==> config.mk <==
export PLATFORM = asap7
export DESIGN_NAME = tube_disp_ctrl
export DESIGN_NICKNAME = d
export VERILOG_FILES = /design/src/rtl/tube_pkg.sv /design/src/rtl/ms_tick_gen.sv /design/src/rtl/tube_disp_ctrl.sv
export SDC_FILE = /design/constraint.sdc
export NUM_CORES = 1
export LEC_CHECK = 0
export BUFFER_PORTS_ARGS = -buffer_cell BUFx2_ASAP7_75t_R
export CORE_ASPECT_RATIO = 1.4
export CORE_MARGIN = 1
export CORE_UTILIZATION = 60
export CORNER = TC
export CTS_BUF_LIST = BUFx4_ASAP7_75t_R BUFx8_ASAP7_75t_R
export DETAILED_ROUTE_END_ITERATION = 10
export PLACE_DENSITY_LB_ADDON = 0.25
export REMOVE_ABC_BUFFERS = 1
export SETUP_SLACK_MARGIN = 40.0
export SYNTH_ARGS = -nofsm -noshare
export SYNTH_HDL_FRONTEND = slang
export SYNTH_SLANG_ARGS = --single-unit
==> constraint.sdc <==
# times in ps, capacitances in fF
create_clock -name clk -period 426 [get_ports clk]
set_input_delay 85.2 -clock clk [delete_from_list [all_inputs] [get_ports clk]]
set_output_delay 85.2 -clock clk [all_outputs]
set_load 5 [all_outputs]
==> src/rtl/tube_pkg.sv <==
// Shared types and constants for the tube display scheduler.
package tube_pkg;

  localparam int DIS_W   = 14;
  localparam int DIS_MAX = 9999;

  typedef logic [DIS_W-1:0] dis_t;
  typedef logic [1:0]       src_t;

  localparam src_t SRC_LIVE = 2'd0;
  localparam src_t SRC_SET  = 2'd1;
  localparam src_t SRC_ERR  = 2'd2;

  typedef enum logic [1:0] {LIVE, SET, ERR} state_t;

  function automatic dis_t clamp(input dis_t v, input dis_t lim);
    return (v > lim) ? lim : v;
  endfunction

endpackage

==> src/rtl/ms_tick_gen.sv <==
// Free-running millisecond prescaler; tick is high for the terminal-count cycle.
module ms_tick_gen #(
  parameter int CLK_PER_MS = 100000
) (
  input  logic clk,
  input  logic rst_n,
  output logic tick
);

  localparam int CW = (CLK_PER_MS > 1) ? $clog2(CLK_PER_MS) : 1;
  typedef logic [CW-1:0] cnt_t;
  localparam cnt_t LAST = cnt_t'(CLK_PER_MS - 1);

  cnt_t cnt;

  assign tick = (cnt == LAST);

  always_ff @(posedge clk) begin
    if (!rst_n)    cnt <= '0;
    else if (tick) cnt <= '0;
    else           cnt <= cnt + cnt_t'(1);
  end

endmodule

==> src/rtl/tube_disp_ctrl.sv <==
// Chooses what the 4-digit tube shows: rate-limited live distance, a held
// threshold setting, or a held error code.
module tube_disp_ctrl
  import tube_pkg::*;
#(
  parameter int CLK_PER_MS  = 100000,
  parameter int UPD_MS      = 250,
  parameter int SET_HOLD_MS = 2000,
  parameter int ERR_HOLD_MS = 1000,
  parameter int MAX_MM      = 4000,
  parameter int ERR_CODE    = 9999
) (
  input  logic             clk,
  input  logic             rst_n,
  input  logic             meas_valid,
  input  logic [DIS_W-1:0] meas_data,
  input  logic             meas_err,
  input  logic             set_valid,
  input  logic [DIS_W-1:0] set_data,
  output logic [DIS_W-1:0] dis_data,
  output logic [1:0]       dis_src,
  output logic             upd_pulse
);

  typedef logic [15:0] tmr_t;

  localparam dis_t MAX_V    = dis_t'(MAX_MM);
  localparam dis_t LIM_V    = dis_t'(DIS_MAX);
  localparam dis_t ERR_V    = dis_t'(ERR_CODE);
  localparam tmr_t UPD_LAST = tmr_t'(UPD_MS - 1);
  localparam tmr_t SET_LAST = tmr_t'(SET_HOLD_MS - 1);
  localparam tmr_t ERR_LAST = tmr_t'(ERR_HOLD_MS - 1);

  logic   tick;
  state_t state;
  logic   pending;
  dis_t   pend_val;
  logic   upd_ok;
  tmr_t   upd_tmr;
  tmr_t   hold_tmr;
  tmr_t   hold_last;
  logic   good_meas;
  logic   bad_meas;

  ms_tick_gen #(.CLK_PER_MS(CLK_PER_MS)) u_tick (
    .clk   (clk),
    .rst_n (rst_n),
    .tick  (tick)
  );

  assign good_meas = meas_valid & ~meas_err;
  assign bad_meas  = meas_valid &  meas_err;
  assign hold_last = (state == ERR) ? ERR_LAST : SET_LAST;

  always_ff @(posedge clk) begin
    if (!rst_n) begin
      state     <= LIVE;
      dis_data  <= '0;
      dis_src   <= SRC_LIVE;
      upd_pulse <= 1'b0;
      pending   <= 1'b0;
      pend_val  <= '0;
      upd_ok    <= 1'b1;
      upd_tmr   <= '0;
      hold_tmr  <= '0;
    end else begin
      upd_pulse <= 1'b0;

      // Rate-limit timer only runs while blocked, so it saturates at UPD_MS.
      if (tick && !upd_ok) begin
        upd_tmr <= upd_tmr + tmr_t'(1);
        if (upd_tmr == UPD_LAST) upd_ok <= 1'b1;
      end

      if (bad_meas) begin
        state     <= ERR;
        dis_data  <= ERR_V;
        dis_src   <= SRC_ERR;
        upd_pulse <= 1'b1;
        hold_tmr  <= '0;
      end else if (set_valid && state != ERR) begin
        state     <= SET;
        dis_data  <= clamp(set_data, LIM_V);
        dis_src   <= SRC_SET;
        upd_pulse <= 1'b1;
        hold_tmr  <= '0;
      end else if (state == LIVE) begin
        if (pending && upd_ok) begin
          dis_data  <= pend_val;
          pending   <= 1'b0;
          upd_pulse <= 1'b1;
          upd_ok    <= 1'b0;
          upd_tmr   <= '0;
        end
      end else if (tick) begin
        if (hold_tmr == hold_last) begin
          // Hold expired: a waiting live value is shown at once, bypassing upd_ok.
          state   <= LIVE;
          dis_src <= SRC_LIVE;
          if (pending) begin
            dis_data  <= pend_val;
            pending   <= 1'b0;
            upd_pulse <= 1'b1;
            upd_ok    <= 1'b0;
            upd_tmr   <= '0;
          end
        end else begin
          hold_tmr <= hold_tmr + tmr_t'(1);
        end
      end

      if (good_meas) begin
        pend_val <= clamp(meas_data, MAX_V);
        pending  <= 1'b1;
      end
    end
  end

endmodule

==> reports/results.ini, run 1 <==
[run_status]
result_of_the_run=completed

[routing]
ant_nets=0
drt-total-wl_um=944
wl_per_cell_um=1.71
drt_pre_antenna_iters=4
detail_route.drc_violations=0
vias_per_cell=6.82
drt_iter0_markers=70
detailroute.via_count=3760

[placement]
number_of_port_buffers=49
detailed_place_hpwl_um=717
place.gp.congestion=0.558
placed_area_um2=60.3
placed_cells=527

[timing]
final_slew_violations=0
finalHoldViolCount=0
finalSetupTns_ps=0
setup_viol=0
fmax_ghz=2.65
ratio_of_final_minimum_period_to_clock_period=0.887
timing_worst_slew_pin_value_ps=124
clock-skew-final_ps=4.14
grt_setup_unrepaired=true
fin_crit_period_ps=378
slew_headroom=0.613

[yosys]
synth_top_cell_by_area=DFFHQNx1_ASAP7_75t_R
postSynthAreaPerCell_um2=0.136
synth.distinct_cells=30
yosysWarningCount=1
ys_top_cells_by_area=DFFHQNx1_ASAP7_75t_R 42%, XOR2x2_ASAP7_75t_R 5.5%, NAND2x1_ASAP7_75t_R 5.4%, AND3x1_ASAP7_75t_R 4.7%, OAI21x1_ASAP7_75t_R 4.2%
asyncSetResetFlopFracSynth=0
syn_area_um2=55.3
synth_common_cells=80 x DFFHQNx1_ASAP7_75t_R, 44 x INVx1_ASAP7_75t_R, 34 x NAND2x1_ASAP7_75t_R, 30 x AND3x1_ASAP7_75t_R, 24 x OR3x1_ASAP7_75t_R
synth_sequential_area_ratio=0.422
share_of_the_synthesized_area_in_the_top_cell_type=0.422
synth-main-ff-cell=DFFHQNx1_ASAP7_75t_R
syn-instance-count=408
synthMostInstantiatedCell=DFFHQNx1_ASAP7_75t_R
ys_ff_latch=80

[job]
maxCapViolCount=0

[grt]
global_route.peak_usage_layer=M3
m2_capacity_usage_during_global_routing=0.175
grtUsagem4=0.0354
first_global_vias=3615
grt_pass1_wl_mm=1.55
grt.total_usage=0.0884
grt_util_m3=0.184
maximum_number_of_pins_on_one_net_before_global_route_repair=26
globalRouteOverflowTotal=0

[worst_setup_path]
critPathMaxStageDelay_ps=76
timing_worst_setup_path_type=flop to flop
critPathSlowestCell=OR5x2_ASAP7_75t_R
crit_path_end_kind=flop
startpoint_type=flop
path_max_fanout=11
critical_path.n_buffers_inverters=0
critical_path.top_delay_family=simple AND/OR/NAND/NOR gates
worstPathRequired_ps=479
timing.critical_path.arrival_ps=431
timing.critical_path.cells=OR5x1 -> OR3x1 -> OR5x2 -> OR4x1 -> XOR2x2 -> AND2x2

[final_layout]
areaGrowthSynthToFinish_pct=12.8
final_layout_size_suffix_gt1_frac=0.358
nNetsFinal=497
antennaDiodeCount=0
final_instance_count_excl_fillers=551
finalInstanceArea_um2=62.4

[min_path]
hold_class=input port to flop

[floorplan]
coreArea_um2=89.1
fp.dieArea_um2=135
floorplan.rows=41
fp.dieW_um=10.1
die_height_um=13.4
initial_util=0.621
boundaryPins=50

[cts]
clock-root-buffer=BUFx4_ASAP7_75t_R
clkTransAtPathRegs_ps=24
cts_tree=built
numCtsBuffers=9
h-tree-depth=3
total_clock_sinks=80
clock_tree.buffer_depth=2
clock_latency_ps=64
cts_hold_buffers=0

[power]
ir_drop_mv=2.41
powerDensity_nw_per_um2=6630
total_leakage_power_nw=55.0

[worst reg2reg max path, delay by kind of cell (launching register included)]
kind,cells,stage delay [ps]
DFF,1,70
xor gates and xnor gates,1,37
and+or+nand+nor,5,261
[metal layers]
layer	vias to the layer above	routed length (um)
M1	1539	-
M2	2009	340
M3	179	486
M4	33	81
M5	0	35
M6	0	0
M7	-	0
[cell families after synthesis]
group,share of synthesized area
and+or+nand+nor,0.283
DFF,0.422
xor gates and xnor gates,0.0580
buffers and inverters,0.0532
AOI/OAI and AO/OA,0.184
[flip-flops by register name, indices dropped and copies added, names as in the netlist]
register	count
state	1
dis_data	14
u_tick.cnt	17
hold_tmr	16
upd_pulse	1
upd_ok	1
upd_tmr	16
dis_src	1
pend_val	12
pending	1
[cells in the final DEF, fill, tap and decap left out, types with 2 or more instances in the layout]
| master | n |
|---|---|
| OAI21x1_ASAP7_75t_R | 20 |
| OA211x2_ASAP7_75t_R | 16 |
| AO221x1_ASAP7_75t_R | 8 |
| AO22x1_ASAP7_75t_R | 9 |
| OR5x1_ASAP7_75t_R | 8 |
| AND3x1_ASAP7_75t_R | 30 |
| BUFx2_ASAP7_75t_R | 49 |
| OR2x2_ASAP7_75t_R | 15 |
| DFFHQNx1_ASAP7_75t_R | 80 |
| OA21x2_ASAP7_75t_R | 10 |
| XOR2x2_ASAP7_75t_R | 19 |
| INVx3_ASAP7_75t_R | 2 |
| AO21x1_ASAP7_75t_R | 11 |
| INVx1_ASAP7_75t_R | 44 |
| INVx2_ASAP7_75t_R | 3 |
| BUFx3_ASAP7_75t_R | 8 |
| OR3x1_ASAP7_75t_R | 24 |
| AND4x1_ASAP7_75t_R | 3 |
| BUFx4_ASAP7_75t_R | 10 |
| AOI21x1_ASAP7_75t_R | 9 |
| AND2x4_ASAP7_75t_R | 9 |
| NAND2x1_ASAP7_75t_R | 34 |
| NOR2x1_ASAP7_75t_R | 2 |
| OR4x1_ASAP7_75t_R | 16 |
| AND2x2_ASAP7_75t_R | 20 |
| AND3x2_ASAP7_75t_R | 3 |
[area by class of cell]
type	count	area, um^2
Multi-Input combinational cell	272	29.1
Fill cell	484	26.6
Sequential cell	80	23.3
Timing Repair Buffer	57	4.27
Tap cell	82	2.39
Inverter	44	1.92
Clock buffer	10	1.02
Clock inverter	6	0.423
[power by group]
group	total (mW)	internal (mW)	switching (mW)	leakage (nW)
Combinational	0.0558	0.0242	0.0315	35.7
Clock	0.125	0.0473	0.0777	1.63
Sequential	0.233	0.229	0.00377	17.7
Total	0.414	0.301	0.113	55.0
[per-stage QoR]
step                      utilization  worst slack, ps  power, mW  hold WS (ps)
after floorplan                     -             60.2      0.280          61.5
after global placement          0.677             46.0      0.295          63.7
after detailed placement        0.677             40.9      0.296          64.5
after CTS                       0.693             42.6      0.412          44.9
after global routing            0.701             37.3      0.425          44.2
final                           0.701             48.0      0.414          45.8
[final timing paths]
kind	from	end	slack, ps	depth (start not counted)
setup reg to reg	u_tick.cnt[0]	hold_tmr[15]	48	6
hold / removal	meas_data[5]	pend_val[5]	46	3
setup / recovery	u_tick.cnt[0]	hold_tmr[15]	48	6
hold reg to reg	pend_val[5]	pend_val[5]	65	1
[repair_timing]
item,4_1_cts,5_1_grt
setup buffers,0,8
gates resized for setup,0,1
endpoints found under the hold margin,0,0
setup endpoints to repair,0,3
Power figures use the tool's default switching activity.
==> inputs of run 2 (changes only) <==
--- a/config.mk
+++ b/config.mk
@@ -5,6 +5,7 @@
 export SDC_FILE = /design/constraint.sdc
 export NUM_CORES = 1
 export LEC_CHECK = 0
+export ABC_AREA = 1
 export BUFFER_PORTS_ARGS = -buffer_cell BUFx2_ASAP7_75t_R
 export CORE_ASPECT_RATIO = 1.4
 export CORE_MARGIN = 1
==> constraint.sdc (replaced) <==
# times in ps, capacitances in fF
create_clock -name clk -period 426 [get_ports clk]
set_input_delay 85.2 -clock clk [delete_from_list [all_inputs] [get_ports clk]]
set_output_delay 85.2 -clock clk [all_outputs]
set_load 10 [all_outputs]
==> reports/results.ini, run 2 <==
[run_status]
result_of_the_run=completed

[worst_setup_path]
path_max_fanout=14
timing.critical_path.arrival_ps=388
critical_path.top_delay_family=simple AND/OR/NAND/NOR gates
critPathMaxStageDelay_ps=79
startpoint_type=flop
worstPathRequired_ps=475
timing.critical_path.cells=NAND3x1 -> NOR3x2 -> NAND3x2 -> OAI21x1 -> NAND3x2 -> NAND2x2 -> AOI21x1
cpMostUsedCell=NAND3x2_ASAP7_75t_R
reg2reg_depth=7
path_depth=7
crit_path_end_kind=flop
critPathSlowestCell=DFFHQNx1_ASAP7_75t_R
critical_path.n_buffers_inverters=0
timing_worst_setup_path_type=flop to flop

[routing]
drt_pre_antenna_iters=2
detail_route.drc_violations=0
drt-total-wl_mm=1.16
ant_nets=0
detailroute.via_count=4701
drt_iter0_markers=81
vias_per_cell=6.40
wl_per_cell_um=1.58

[cts]
clock_tree.buffer_depth=2
clkTransAtPathRegs_ps=24
clock-root-buffer=BUFx4_ASAP7_75t_R
clock_latency_ps=64
total_clock_sinks=80
numCtsBuffers=9
cts_tree=built
cts_repair_resize_count=0
cts_setup_buffers=0
cts_hold_buffers=0
h-tree-depth=3

[power]
switching_power_mw=0.131
powerDensity_nw_per_um2=5650
total_leakage_power_nw=64.6
clockPowerShare=0.310
power_frac_comb=0.168
switching_share=0.291
p_int_mw=0.318
ir_drop_mv=2.36
seq_power_share=0.521
p_total_mw=0.448

[min_path]
worstHoldPathCells=2
hold_class=input port to flop

[job]
maxCapViolCount=0

[yosys]
ys_ff_latch=80
synth-main-ff-cell=DFFHQNx1_ASAP7_75t_R
postSynthAreaPerCell_um2=0.124
asyncSetResetFlopFracSynth=0
syn_area_um2=72.9
ys_top_cells_by_area=DFFHQNx1_ASAP7_75t_R 32%, NOR2x1_ASAP7_75t_R 9.0%, NAND2x1_ASAP7_75t_R 7.3%, AOI21x1_ASAP7_75t_R 6.4%, NAND3x1_ASAP7_75t_R 5.3%
synth.distinct_cells=38
synth_common_cells=80 x DFFHQNx1_ASAP7_75t_R, 77 x INVx1_ASAP7_75t_R, 75 x NOR2x1_ASAP7_75t_R, 61 x NAND2x1_ASAP7_75t_R, 40 x AOI21x1_ASAP7_75t_R
syn-instance-count=588
synth_sequential_area_ratio=0.320
share_of_the_synthesized_area_in_the_top_cell_type=0.320
synthMostInstantiatedCell=DFFHQNx1_ASAP7_75t_R
yosysWarningCount=1
synth_top_cell_by_area=DFFHQNx1_ASAP7_75t_R

[timing]
fin_crit_period_ps=339
ratio_of_final_minimum_period_to_clock_period=0.795
finalSetupTns_ps=0
timing_worst_slew_pin_value_ps=187
clock-skew-final_ps=4.03
finalHoldViolCount=0
setup_viol=0
fmax_ghz=2.95
final_slew_violations=0
slew_headroom=0.415
grt_setup_unrepaired=false
final.setup.worst_slack_ps=87.4

[grt]
grt.total_usage=0.0876
grt_pass1_wl_mm=1.96
maximum_number_of_pins_on_one_net_before_global_route_repair=17
globalRouteOverflowTotal=0
first_global_vias=4686

[final_layout]
top_regs=u_tick.cnt (17), hold_tmr (16), upd_tmr (16)
antennaDiodeCount=0
final_instance_count_excl_fillers=734
layout.cells.most_common=DFFHQNx1_ASAP7_75t_R
number_of_flip_flops_in_the_largest_register=17
largest-register=u_tick.cnt
areaGrowthSynthToFinish_pct=8.97
nNetsFinal=668
postLayoutCoreUtil=0.677
final_cell_mix=80 x DFFHQNx1_ASAP7_75t_R, 77 x INVx1_ASAP7_75t_R, 75 x NOR2x1_ASAP7_75t_R
final_layout_size_suffix_gt1_frac=0.245

[placement]
place.gp.congestion=0.557
dp_worst_setup_slack_ps=73.6
number_of_port_buffers=49
detailed_place_hpwl_um=921
placed_cells=718

[floorplan]
coreArea_um2=117
fp.dieArea_um2=170
die_height_um=15.0
initial_util=0.622
boundaryPins=50
fp.dieW_um=11.3
floorplan.rows=47

run 2: cell count changes after synthesis, moves of 11 or more:
cell / change
AOI21x1_ASAP7_75t_R: +31
AO21x1_ASAP7_75t_R: +14
OR2x2_ASAP7_75t_R: -12
NAND2x1_ASAP7_75t_R: +27
OR4x1_ASAP7_75t_R: -15
NAND3x1_ASAP7_75t_R: +24
OR3x1_ASAP7_75t_R: -11
INVx1_ASAP7_75t_R: +33
NOR2x2_ASAP7_75t_R: +12
NOR2x1_ASAP7_75t_R: +73
run 2: worst reg2reg max path: stages, from the launching register on:
cell and delay, ps:
DFFHQNx1_ASAP7_75t_R 79, NAND3x1_ASAP7_75t_R 46, NOR3x2_ASAP7_75t_R 26, NAND3x2_ASAP7_75t_R 28
OAI21x1_ASAP7_75t_R 33, NAND3x2_ASAP7_75t_R 34, NAND2x2_ASAP7_75t_R 50, AOI21x1_ASAP7_75t_R 30
run 2: power groups by stage:
stage / clock network, mW / registers, mW / logic (mW)
3_5_place_dp: 0 / 0.243 / 0.0758
3_3_place_gp: 0 / 0.243 / 0.0752
5_1_grt: 0.148 / 0.234 / 0.0787
4_1_cts: 0.140 / 0.234 / 0.0759
2_1_floorplan: 0 / 0.243 / 0.0583
6_report: 0.139 / 0.234 / 0.0755
run 2: final cells by class:
| class | instances | area [um^2] |
|---|---|---|
| Clock buffer | 13 | 1.47 |
| Clock inverter | 3 | 0.190 |
| Fill cell | 608 | 37.8 |
| Inverter | 87 | 4.04 |
| Multi-Input combinational cell | 403 | 43.6 |
| Sequential cell | 80 | 23.3 |
| Tap cell | 94 | 2.74 |
| Timing Repair Buffer | 54 | 4.01 |
run 2: final timing paths:
check                                     from      endpoint  slack [ps]
worst max-delay path            u_tick.cnt[13]   upd_tmr[13]          87
worst min-delay path                     rst_n        upd_ok          44
worst max register to register  u_tick.cnt[13]   upd_tmr[13]          87
worst min register to register    dis_data[11]  dis_data[11]          66
run 2: logic make-up (layout without fill, tap and decap cells):
logic type	count (synthesis)	after routing	share of synthesized area
xor+xnor	17	17	0.0374
buf+inv	105	157	0.0812
flops	80	80	0.320
simple gates	280	280	0.398
compound gates	106	106	0.163
run 2: routing by layer:
layer  up-vias  wire length (um)  GRT usage
M7           -                 0          0
M6           0                 0          0
M5           0                41     0.0319
M4          39                68     0.0205
M3         147               626      0.194
M2        2522               424      0.176
M1        1993                 -          -
run 2: per-stage QoR:
stage / hold WS [ps] / instance area, um^2
floorplan: 64.4 / 71.0
global placement: 66.3 / 77.7
detailed placement: 66.1 / 77.7
CTS: 42.9 / 79.4
global route: 42.2 / 79.4
finish: 44.2 / 79.4
